## src/rtl/serial_pkg.sv

```systemverilog
// Shared constants for the serial link: FSM state encodings and the default word width.
package serial_pkg;

  localparam int SER_WIDTH = 8;

  localparam logic [1:0] ST_IDLE   = 2'd0;
  localparam logic [1:0] ST_SHIFT  = 2'd1;
  localparam logic [1:0] ST_PARITY = 2'd2;

endpackage

```

## src/rtl/serial_bit_counter.sv

```systemverilog
// Loadable down-counter with a zero flag; stops at zero, so it cannot wrap.
module serial_bit_counter #(
  parameter int CNT_W = 3
) (
  input  logic             clk,
  input  logic             rst,
  input  logic             i_load,
  input  logic [CNT_W-1:0] i_load_val,
  input  logic             i_dec,
  output logic             o_zero
);

  logic [CNT_W-1:0] r_cnt;

  always_ff @(posedge clk or posedge rst) begin
    if (rst) begin
      r_cnt <= '0;
    end else if (i_load) begin
      r_cnt <= i_load_val;
    end else if (i_dec && (r_cnt != '0)) begin
      r_cnt <= r_cnt - 1'b1;
    end
  end

  assign o_zero = (r_cnt == '0);

endmodule

```

## src/rtl/piso_serializer.sv

```systemverilog
// MSB-first parallel-in/serial-out transmitter with valid/ready input and gapless streaming.
// Optional even-parity bit after the LSB when PIPO_PARITY_EN is defined.
//
// state     | meaning
// ----------|-----------------------------------------------------------
// ST_IDLE   | no frame in flight; sout=0, ready to accept
// ST_SHIFT  | sending data bits, shreg MSB on sout, counter tracks bits left
// ST_PARITY | sending the parity bit (PIPO_PARITY_EN builds only)
module piso_serializer
  import serial_pkg::*;
#(
  parameter int WIDTH = SER_WIDTH
) (
  input  logic             clk,
  input  logic             rst,
  input  logic [WIDTH-1:0] din,
  input  logic             din_valid,
  output logic             din_ready,
  output logic             sout,
  output logic             sout_valid,
  output logic             busy,
  output logic             done
);

  localparam int CNT_W = $clog2(WIDTH);
  localparam logic [CNT_W-1:0] CNT_LAST = CNT_W'(WIDTH - 1);

  logic [1:0]       r_state;
  logic [WIDTH-1:0] r_shreg;
  logic             w_cnt_zero;
  logic             w_last_bit;
  logic             w_accept;
  logic             w_shifting;

  assign w_shifting = (r_state == ST_SHIFT);

  serial_bit_counter #(
    .CNT_W (CNT_W)
  ) u_bit_cnt (
    .clk        (clk),
    .rst        (rst),
    .i_load     (w_accept),
    .i_load_val (CNT_LAST),
    .i_dec      (w_shifting),
    .o_zero     (w_cnt_zero)
  );

`ifdef PIPO_PARITY_EN
  logic r_parity;

  assign w_last_bit = (r_state == ST_PARITY);

  // Parity is taken from the word as accepted, not from the shifting register.
  always_ff @(posedge clk or posedge rst) begin
    if (rst) begin
      r_parity <= 1'b0;
    end else if (w_accept) begin
      r_parity <= ^din;
    end
  end
`else
  assign w_last_bit = w_shifting && w_cnt_zero;
`endif

  assign din_ready  = (r_state == ST_IDLE) || w_last_bit;
  assign w_accept   = din_valid && din_ready;
  assign sout_valid = (r_state != ST_IDLE);
  assign busy       = (r_state != ST_IDLE);
  assign done       = w_last_bit;

  always_comb begin
    sout = 1'b0;
    if (w_shifting) begin
      sout = r_shreg[WIDTH-1];
    end
`ifdef PIPO_PARITY_EN
    else if (r_state == ST_PARITY) begin
      sout = r_parity;
    end
`endif
  end

  // An accept can only occur in IDLE or on the last bit cycle, so it always starts a fresh frame.
  always_ff @(posedge clk or posedge rst) begin
    if (rst) begin
      r_state <= ST_IDLE;
      r_shreg <= '0;
    end else if (w_accept) begin
      r_state <= ST_SHIFT;
      r_shreg <= din;
    end else begin
      case (r_state)
        ST_IDLE: begin
          r_state <= ST_IDLE;
        end
        ST_SHIFT: begin
          r_shreg <= {r_shreg[WIDTH-2:0], 1'b0};
          if (w_cnt_zero) begin
`ifdef PIPO_PARITY_EN
            r_state <= ST_PARITY;
`else
            r_state <= ST_IDLE;
`endif
          end
        end
        default: begin
          r_state <= ST_IDLE;
        end
      endcase
    end
  end

endmodule

```

## config.mk

```make
export PLATFORM = asap7
export DESIGN_NAME = piso_serializer
export DESIGN_NICKNAME = d
export VERILOG_FILES = /design/src/rtl/serial_pkg.sv /design/src/rtl/serial_bit_counter.sv /design/src/rtl/piso_serializer.sv
export SDC_FILE = /design/constraint.sdc
export NUM_CORES = 1
export LEC_CHECK = 0
export ABC_AREA = 1
export BUFFER_PORTS_ARGS = -buffer_cell BUFx2_ASAP7_75t_R
export CAP_MARGIN = 40
export CELL_PAD_IN_SITES_DETAIL_PLACEMENT = 0
export CELL_PAD_IN_SITES_GLOBAL_PLACEMENT = 2
export CORE_MARGIN = 2
export CORE_UTILIZATION = 38
export CORNER = BC
export DETAILED_ROUTE_END_ITERATION = 7
export HOLD_SLACK_MARGIN = 3.0
export PLACE_DENSITY = 0.8
export SLEW_MARGIN = 30
export SYNTH_ARGS = -nofsm -noshare
export SYNTH_HDL_FRONTEND = slang
export SYNTH_SLANG_ARGS = --single-unit
```

## constraint.sdc

```tcl
# times in ps, capacitances in fF
create_clock -name clk -period 340 [get_ports clk]
set_input_delay 34 -clock clk [delete_from_list [all_inputs] [get_ports clk]]
set_output_delay 34 -clock clk [all_outputs]
set_load 1 [all_outputs]
```

==> results of run 1 <==
-- per-stage QoR --
| step | worst slack (ps) | area, um^2 | utilization (%) |
|---|---|---|---|
| after floorplan | 194 | 11.5 | - |
| after global placement | 152 | 13.3 | 49.0 |
| after global routing | 107 | 13.7 | 50.4 |
| after CTS | 113 | 13.7 | 50.4 |
| final | 114 | 13.7 | 50.4 |
| after detailed placement | 150 | 13.3 | 49.0 |
-- path summary, 6_finish.rpt --
path	endpoint	cells after the start	slack (ps)	startpoint
setup reg to reg	u_bit_cnt.r_cnt[0]	5	149	r_state[0]
hold / removal	r_shreg[2]	3	14	din[2]
max in group asynchronous	u_bit_cnt.r_cnt[1]	2	308	rst
hold reg to reg	u_bit_cnt.r_cnt[2]	1	45	u_bit_cnt.r_cnt[2]
min in group asynchronous	r_shreg[2]	2	18	rst
setup / recovery	din_ready	3	114	r_state[0]
-- placed cells by master, fill, tap and decap left out, types with 2 or more instances in the layout --
cell	synthesis	routed
AOI21x1	10	10
BUFx2	2	18
TIEHIx1	1	12
INVx2	2	2
NAND2x1	9	9
NAND3x1	2	2
INVx1	6	6
AO21x1	15	15
DFFASRHQNx1	12	12
NOR2x1	13	13
OAI21x1	2	2
-- cell families after synthesis --
family	after synthesis	synth area share, %
AO/OA/AOI/OAI	27	24.5
AND/OR/NAND/NOR	27	23.7
buffers and inverters	13	8.71
flip-flops	12	41.2
XOR/XNOR	1	1.45
other	1	0.396
-- routing by layer --
metal | up-vias | part of all wire (%) | GRT usage (%)
M4 | 10 | 8.1 | 1.84
M7 | - | 0 | 0
M5 | 0 | 4.8 | 1.35
M2 | 400 | 42 | 6.26
M1 | 297 | - | -
M6 | 0 | 0 | 0
M3 | 23 | 44 | 5.13
-- worst register-to-register path, stage by stage, from the launching register on --
cell and delay, ps:
DFFASRHQNx1 72, INVx2 25, OAI21x1 36, NOR2x1 23, NOR2x2 12, NAND2x2 10
-- sequential cells by signal (all words and copies together), names as in the netlist --
name,count
r_shreg,8
r_state,1
u_bit_cnt.r_cnt,3
-- area by class of cell --
type,count,share of cell area (%)
sequential,12,33.2
tie,12,3.83
inverter,9,3.83
timing repair buffer,15,7.99
clock buffer,4,2.88
tap,38,8.09
multi-input combinational,55,40.1
-- power groups by stage --
stage	logic, uW	clock network (uW)	registers [uW]
after floorplan	143	0	103
after CTS	152	44.4	109
after detailed placement	151	0	110
final	150	43.6	108
after global placement	151	0	110
after global routing	159	46.3	111
==> results.md, run 1 <==
* Post-synth cell types at 17
* Post-synth top flop: DFFASRHQNx1
* Slew margin rel. at about three quarters
* Cell Chain, Critical Path: INVx2, OAI21x1, BUFx2
* Clock transition at path regs at 18 ps
* Number of post-CTS setup repair buffers at 0
* Final Max Slew Viols at 0
* Status: completed
* Total grt overflow at 0
* Largest net degree at the start of global routing at 14
* Asr flop ratio synth at 100%
* Cell Rows at 19
* Req. time, crit path at 306 ps
* Sequential power share at ~36%
* Vias per cell at slightly above 5
* I/O Buffers at 15
* Path type of the worst setup path: flip-flop to primary output
* Synth Instances at just over 80
* M2 WL at approximately 87 um
* Clock latency on the worst-skew pair at roughly 30 ps
* Post-cts hold buffer count at 0
* Share of cells above drive strength 1 at between 20 and 25%
* Crit path buffers/inverters at 2
* CP peak stage delay at 72 ps
* FF+latch area at ~4.5 um^2
* Final-report setup violation count at 0
* Ys Warns at 1
* Share of the synthesized area in the top cell type at 41.2%
* Layout Cells excl Fill at roughly 150
* Initial drt markers at 5
* Count leader, synth: AO21x1
* RSZ-0062 raised after global routing: no
* Sw Ratio at 42.8%
* WL/cell at ~1.4 um
* Starting Density at between 40% and 50%
* Min cycle time layout at 226 ps
* Detailed Routing Iterations Pass 1 at 2
* Post-synth top cells: AO21x1, NOR2x1, DFFASRHQNx1, AOI21x1, NAND2x1
* Setup Skew at 1.71 ps
* Worst setup EP type: primary output
* # diodes at 0
* Arrival @ worst endpoint at slightly below 200 ps
* Inst Count DP at around 140
* Clk pwr share at roughly 14%
* Final-layout fill cell count at roughly 160
* First-pass GRT wire length at 331 um
* Die area at 88.2 um^2
* Die width at about 9.4 um
* WHS at 13.6 ps
* Post-Syn Area at 11.1 um^2
* Worst Setup Start Kind: flip-flop
* Leakage at 0.00626 uW
* Vias in the first global route at ~700
* Placer congestion estimate at between 0.4 and 0.5
* Max VDD drop at roughly 7800 uV
* Multi-input logic area at approximately 5.5 um^2
* Clk buf depth at 2
* # DRC at 0
* # nets final at approximately 120
* CTS tree: built
* CTS Buf Count at 3
* Core Area at roughly 27 um^2
* GRT Total Usage at 2.95%
* Post_cts resized at 0
* Syn Area/Cell at approximately 0.14 um^2
* Area growth from synthesis to layout at 23.9%
* Total clock sinks at 12
* Max_cap viols at 0
* Fin. Hold Viols at 0
* CTS root buffer: BUFx2
* CP top delay family: flip-flops
* PnR Total Power at 302 uW
* Max Clk Rate at approximately 4400 MHz
* Routed Antenna Nets at 0
* P per Cell Area at ~22000 nW/um^2
* Die height at 9.39 um
* Crit-path max FO at 13
* M4 wire len at 17 um
* Worst Hold Class: primary input to flip-flop
* Dpl hpwl at around 160 um
* Cell Int Power at approximately 170 uW
* Synthesized flop and latch total at 12
* WL M3 at between 90 and 100 um
* Fin crit share at around 67%
* CP max-delay cell: DFFASRHQNx1
* Largest cells by area after synthesis: DFFASRHQNx1, AO21x1, AOI21x1
* Num ports at 16
* Setup TNS at 0 ps
* Psw at about 130 uW
* Seq/Total Area, Yosys at 41.2%
* Worst-Margin Slew at around 80 ps
* Area leader, netlist: DFFASRHQNx1
* Final WL at 209 um
* H-tree depth at 1
* Via count at 730
* Combinational fraction of design power at about half
Note: power is estimated with default switching activity, not from simulation.
==> run 2: changes to the inputs <==
CORE_UTILIZATION = 35   (was 38)
PLACE_DENSITY = 0.74   (was 0.8)
clock period = 224 ps   (was 340 ps; I/O delays follow)
==> results.md, run 2 (same netlist as run 1, synthesis figures left out) <==
* Die height at 9.62 um (was 9.39 um)
* # DRC at 0 (unchanged)
* Leakage at 0.00645 uW (was 0.00626 uW)
* Clk buf depth at 2 (unchanged)
* Routed Antenna Nets at 0 (unchanged)
* HP Start: din[6] (was din[2])
* Crit-path max FO at 13 (unchanged)
* Vias per cell at 4.93 (was 5.03)
* PnR Total Power at 442 uW (was 302 uW)
* Placer congestion estimate at 0.489 (was 0.490)
* Total clock sinks at 12 (unchanged)
* CTS tree: built (unchanged)
* Reg2Reg Depth at 5 (unchanged)
* First-pass GRT wire length at 338 um (was 331 um)
* I/O Buffers at 15 (unchanged)
* Initial drt markers at 7 (was 5)
* Worst Setup Start Kind: flip-flop (unchanged)
* Path type of the worst setup path: flip-flop to primary output (unchanged)
* # diodes at 0 (unchanged)
* Final-report setup violation count at 0 (unchanged)
* Slew margin rel. at 74.3% (about the same)
* Max Clk Rate at 5280 MHz
* Biggest regs: r_shreg: 8 flops, u_bit_cnt.r_cnt: 3 flops, r_state: 1 flops (unchanged)
* Via count at 754 (was 730)
* Arrival @ worst endpoint at 167 ps (was 192 ps)
* Core Area at 30.0 um^2 (was 27.1 um^2)
* Max VDD drop at 9540 uV (was 7770 uV)
* H-tree depth at 1 (unchanged)
* Area growth from synthesis to layout at 27.6% (was 23.9%)
* Final WL at 208 um (was 209 um)
* Die area at 92.5 um^2 (was 88.2 um^2)
* Share of cells above drive strength 1 at 28.3% (was 24.3%)
* Most common cell after layout, fill and taps aside: BUFx2 (unchanged)
* Starting Density at 36.8% (was 40.7%)
* # nets final at 126 (was 119)
* Final Max Slew Viols at 0 (unchanged)
* Dpl hpwl at 154 um (was 159 um)
* RR Startpoint: u_bit_cnt.r_cnt[1] (was r_state[0])
* Largest net degree at the start of global routing at 14 (unchanged)
* Worst Hold Class: primary input to flip-flop (unchanged)
* Clock latency on the worst-skew pair at 29 ps (was 30 ps)
* Hold path depth at 3 (unchanged)
* Num ports at 16 (unchanged)
* Detailed Routing Iterations Pass 1 at 2 (unchanged)
* Max_cap viols at 0 (unchanged)
* Req. time, crit path at 202 ps (was 306 ps)
* Fin. Hold Viols at 0 (unchanged)
* Number of post-CTS setup repair buffers at 0 (unchanged)
* Post_cts resized at 0 (unchanged)
* Cell Rows at 20 (was 19)
* CTS root buffer: BUFx2 (unchanged)
* GRT Total Usage at 2.98% (was 2.95%)
* Reg2reg setup slack at 59 ps (was 149 ps)
* Die width at 9.62 um (was 9.39 um)
* Worst setup EP type: primary output (unchanged)
* Status: completed (unchanged)
* WL/cell at 1.36 um (was 1.44 um)
* Total grt overflow at 0 (unchanged)
* RSZ-0062 raised after global routing: no (unchanged)
* Fin crit share at a little over four fifths
* Worst R2R End: u_bit_cnt.r_cnt[0] (unchanged)
* Setup TNS at 0 ps (unchanged)
* CTS Buf Count at 3 (unchanged)
* Post-layout util at 46.9% (was 50.4%)
* Clock transition at path regs at 16 ps (was 18 ps)
* Hold worst-path end: r_shreg[6] (was r_shreg[2])
* Min cycle time layout at around 190 ps
* Largest register FFs at 8 (unchanged)
* Vias in the first global route at 718 (was 691)
* Setup Skew at 1.29 ps (was 1.71 ps)
* P per Cell Area at 31400 nW/um^2 (was 22100 nW/um^2)
* Worst-Margin Slew at 82.2 ps (was 82.3 ps)
* Most frequent cells in the layout: BUFx2, AO21x1, NOR2x1, DFFASRHQNx1, TIEHIx1 (unchanged)
* Largest reg by FF count: r_shreg (unchanged)
run 2: cell count changes in the layout (fill, tap and decap cells not counted):
cell / delta
BUFx2: +6
BUFx3: +1
BUFx8: -1
run 2: critical path, cell delays in order (launching register included):
cell and delay, ps:
DFFASRHQNx1 56, NAND2x1 22, OAI21x1 32, BUFx2 26
run 2: metal layers:
metal	vias up	global-route usage, %	share of wire [%]	wire length [um]
M1	310	-	-	-
M2	403	6.17	39	81
M3	30	5.26	44	91
M4	11	1.76	10	21
M5	0	1.55	6.3	13
M6	0	0	0	0
M7	-	0	0	0
run 2: worst max-delay path by stage:
stage,start,end,depth (start not counted)
finish,u_bit_cnt.r_cnt[1],din_ready,3
CTS,u_bit_cnt.r_cnt[1],din_ready,3
floorplan,u_bit_cnt.r_cnt[1],r_shreg[1],5
global placement,u_bit_cnt.r_cnt[1],u_bit_cnt.r_cnt[0],5
detailed placement,u_bit_cnt.r_cnt[1],u_bit_cnt.r_cnt[0],5
global route,u_bit_cnt.r_cnt[1],din_ready,3
run 2: final cells by class:
type | instances | area, um^2
well taps | 40 | 1.17
tie cells | 12 | 0.525
flip-flops and latches | 12 | 4.55
fillers | 178 | 15.9
clock buffers | 3 | 0.219
inverters | 9 | 0.525
repair buffers | 22 | 1.62
multi-input cells | 55 | 5.50
run 2: per-stage QoR:
stage               area, um^2  hold WS, ps  instances  setup slack, ps
CTS                       13.9         3.03        150             34.5
floorplan                 11.5         23.5         92             78.1
global route              14.1         3.08        153             27.4
global placement          13.4         36.4        144             64.7
finish                    14.1         3.22        153             34.6
detailed placement        13.4         36.8        144             61.9
run 2: repair_timing:
action                     CTS  global route
hold buffers                 3             3
setup endpoints to repair    0             0
hold endpoints to repair     3             3
run 2: report_power, final:
group / total (uW) / internal (uW) / leakage, uW / switching [uW]
clock network: 44.0 / 18.1 / 0.000130 / 25.8
logic: 241 / 105 / 0.00497 / 136
registers: 157 / 124 / 0.00135 / 33.2
total: 442 / 247 / 0.00645 / 195
==> run 3: changes to the inputs <==
clock period = 175 ps   (was 224 ps; I/O delays follow)
==> results.md, run 3 (same netlist as run 1, synthesis figures left out) <==
* Cell Int Power at 395 uW (was 247 uW)
* GRT Total Usage at 3.11% (was 2.98%)
* Die width at 9.62 um (unchanged)
* Pre-CTS setup slack at 27.7 ps (was 61.9 ps)
* CP top delay family: flip-flops (unchanged)
* Largest register FFs at 8 (unchanged)
* CTS tree: built (unchanged)
* Num ports at 16 (unchanged)
* Cell Chain, Critical Path: INVx1, OAI21x1, BUFx2 (was NAND2x1, OAI21x1, BUFx2)
* Req. time, crit path at 158 ps (was 202 ps)
* Dpl hpwl at 164 um (was 154 um)
* P per Cell Area at 43100 nW/um^2 (was 31400 nW/um^2)
* Placer congestion estimate at 0.491 (was 0.489)
* WL/cell at 1.28 um (was 1.36 um)
* CP max-delay cell: DFFASRHQNx1 (unchanged)
* Worst-Margin Slew at 79.4 ps (was 82.2 ps)
* Clk pwr share at 12.8% (was 9.9%)
* Reg2reg setup slack at 26 ps (was 59 ps)
* Clk buf depth at 2 (unchanged)
* Vias in the first global route at 817 (was 718)
* Min cycle time layout at 158 ps
* # nets final at 138 (was 126)
* Final WL at 212 um (was 208 um)
* Max_cap viols at 0 (unchanged)
* Routed Antenna Nets at 0 (unchanged)
* RR Startpoint: r_state[0] (was u_bit_cnt.r_cnt[1])
* WHS at 9.29 ps (was 3.22 ps)
* Post_cts resized at 0 (unchanged)
* Clock latency on the worst-skew pair at 30 ps (was 29 ps)
* Psw at 264 uW (was 195 uW)
* Most common cell after layout, fill and taps aside: BUFx2 (unchanged)
* Area growth from synthesis to layout at 38.3% (was 27.6%)
* Biggest regs: r_shreg: 8 flops, u_bit_cnt.r_cnt: 3 flops, r_state: 1 flops (unchanged)
* Total grt overflow at 0 (unchanged)
* Crit-path max FO at 9 (was 13)
* Worst Slack Setup Final at 16.9 ps (was 34.6 ps)
* Final Max Slew Viols at 0 (unchanged)
* First-pass GRT wire length at 360 um (was 338 um)
* Starting Density at 36.8% (unchanged)
* Status: completed (unchanged)
* Worst Hold Class: primary input to flip-flop (unchanged)
* Hold worst-path end: r_shreg[5] (was r_shreg[6])
* Clock transition at path regs at 18 ps (was 16 ps)
* Die height at 9.62 um (unchanged)
* Share of cells above drive strength 1 at 35.7% (was 28.3%)
* H-tree depth at 1 (unchanged)
* Worst R2R End: r_shreg[7] (was u_bit_cnt.r_cnt[0])
* Sequential power share at 29.1% (was 35.5%)
* Max Clk Rate at between 6000 and 7000 MHz
* Reg2Reg Depth at 5 (unchanged)
* Via count at 808 (was 754)
* # DRC at 0 (unchanged)
* Final-report setup violation count at 0 (unchanged)
* Die area at 92.5 um^2 (unchanged)
* Sw Ratio at 40.1% (was 44.1%)
* Worst Setup Start Kind: flip-flop (unchanged)
* # diodes at 0 (unchanged)
* RSZ-0062 raised after global routing: no (unchanged)
* Arrival @ worst endpoint at 141 ps (was 167 ps)
* Hold path depth at 4 (was 3)
* Crit path buffers/inverters at 2 (was 1)
* Setup TNS at 0 ps (unchanged)
* HP Start: din[5] (was din[6])
* Core Area at 30.0 um^2 (unchanged)
* CTS Buf Count at 3 (unchanged)
* Initial drt markers at 1 (was 7)
* Setup Skew at 1.85 ps (was 1.29 ps)
* Vias per cell at 4.87 (was 4.93)
* Slew margin rel. at 75.2% (was 74.3%)
* CP peak stage delay at 51 ps (was 56 ps)
* Worst setup EP type: primary output (unchanged)
* Max VDD drop at 13800 uV (was 9540 uV)
* Largest reg by FF count: r_shreg (unchanged)
* Fin crit share at 90.3%
* Fin. Hold Viols at 0 (unchanged)
* Path type of the worst setup path: flip-flop to primary output (unchanged)
* Combinational fraction of design power at 58.2% (was 54.5%)
* Leakage at 0.00736 uW (was 0.00645 uW)
* PnR Total Power at 659 uW (was 442 uW)
* Most frequent cells in the layout: BUFx2, AO21x1, NOR2x1, DFFASRHQNx1, TIEHIx1 (unchanged)
* Total clock sinks at 12 (unchanged)
* Largest net degree at the start of global routing at 14 (unchanged)
* CTS root buffer: BUFx2 (unchanged)
* Cell Rows at 20 (unchanged)
* Detailed Routing Iterations Pass 1 at 2 (unchanged)
* Design area at 15.3 um^2 (was 14.1 um^2)
* I/O Buffers at 15 (unchanged)
* Post-place instance area at 13.8 um^2 (was 13.4 um^2)
## run 3: what timing repair did
item,4_1_cts,5_1_grt
endpoints found under the hold margin,17,0
setup endpoints to repair,1,1
pin swaps,1,1
setup buffers,0,5
hold buffers,9,0
## run 3: worst max-delay path by stage
stage / slack [ps] / cells past startpoint / start / endpoint
global placement: 29 / 5 / u_bit_cnt.r_cnt[1] / u_bit_cnt.r_cnt[0]
global route: 10 / 3 / u_bit_cnt.r_cnt[2] / din_ready
detailed placement: 28 / 5 / u_bit_cnt.r_cnt[1] / u_bit_cnt.r_cnt[0]
floorplan: 29 / 5 / u_bit_cnt.r_cnt[1] / r_shreg[1]
finish: 17 / 3 / u_bit_cnt.r_cnt[2] / din_ready
CTS: 0.4 / 3 / u_bit_cnt.r_cnt[2] / din_ready
## run 3: stage by stage
step	instances	utilization, %
after global placement	148	45.9
after detailed placement	148	45.9
final	166	50.9
after floorplan	92	-
after CTS	161	49.4
after global routing	166	50.9
## run 3: final cells by class
class / instances / area (um^2)
tie cells: 12 / 0.525
repair buffers: 34 / 2.62
multi-input cells: 55 / 5.50
flip-flops and latches: 12 / 4.55
clock buffers: 4 / 0.394
fillers: 185 / 14.8
well taps: 40 / 1.17
inverters: 9 / 0.525
## run 3: per-layer routing
layer	wire [um]	GRT usage [%]
M4	21	1.85
M3	100	5.70
M2	77	6.21
M6	0	0
M5	12	1.60
M7	0	0
## run 3: power groups by stage
stage	logic (uW)	registers, uW	clock network (uW)
4_1_cts	346	192	86.3
6_report	383	192	84.3
3_3_place_gp	339	195	0
2_1_floorplan	278	200	0
5_1_grt	403	194	89.5
3_5_place_dp	341	195	0
## run 3: tightest hold or removal path, cell delays in order
cell and delay [ps]:
BUFx2 10, BUFx2 13, AOI21x1 7, NAND2x1 5
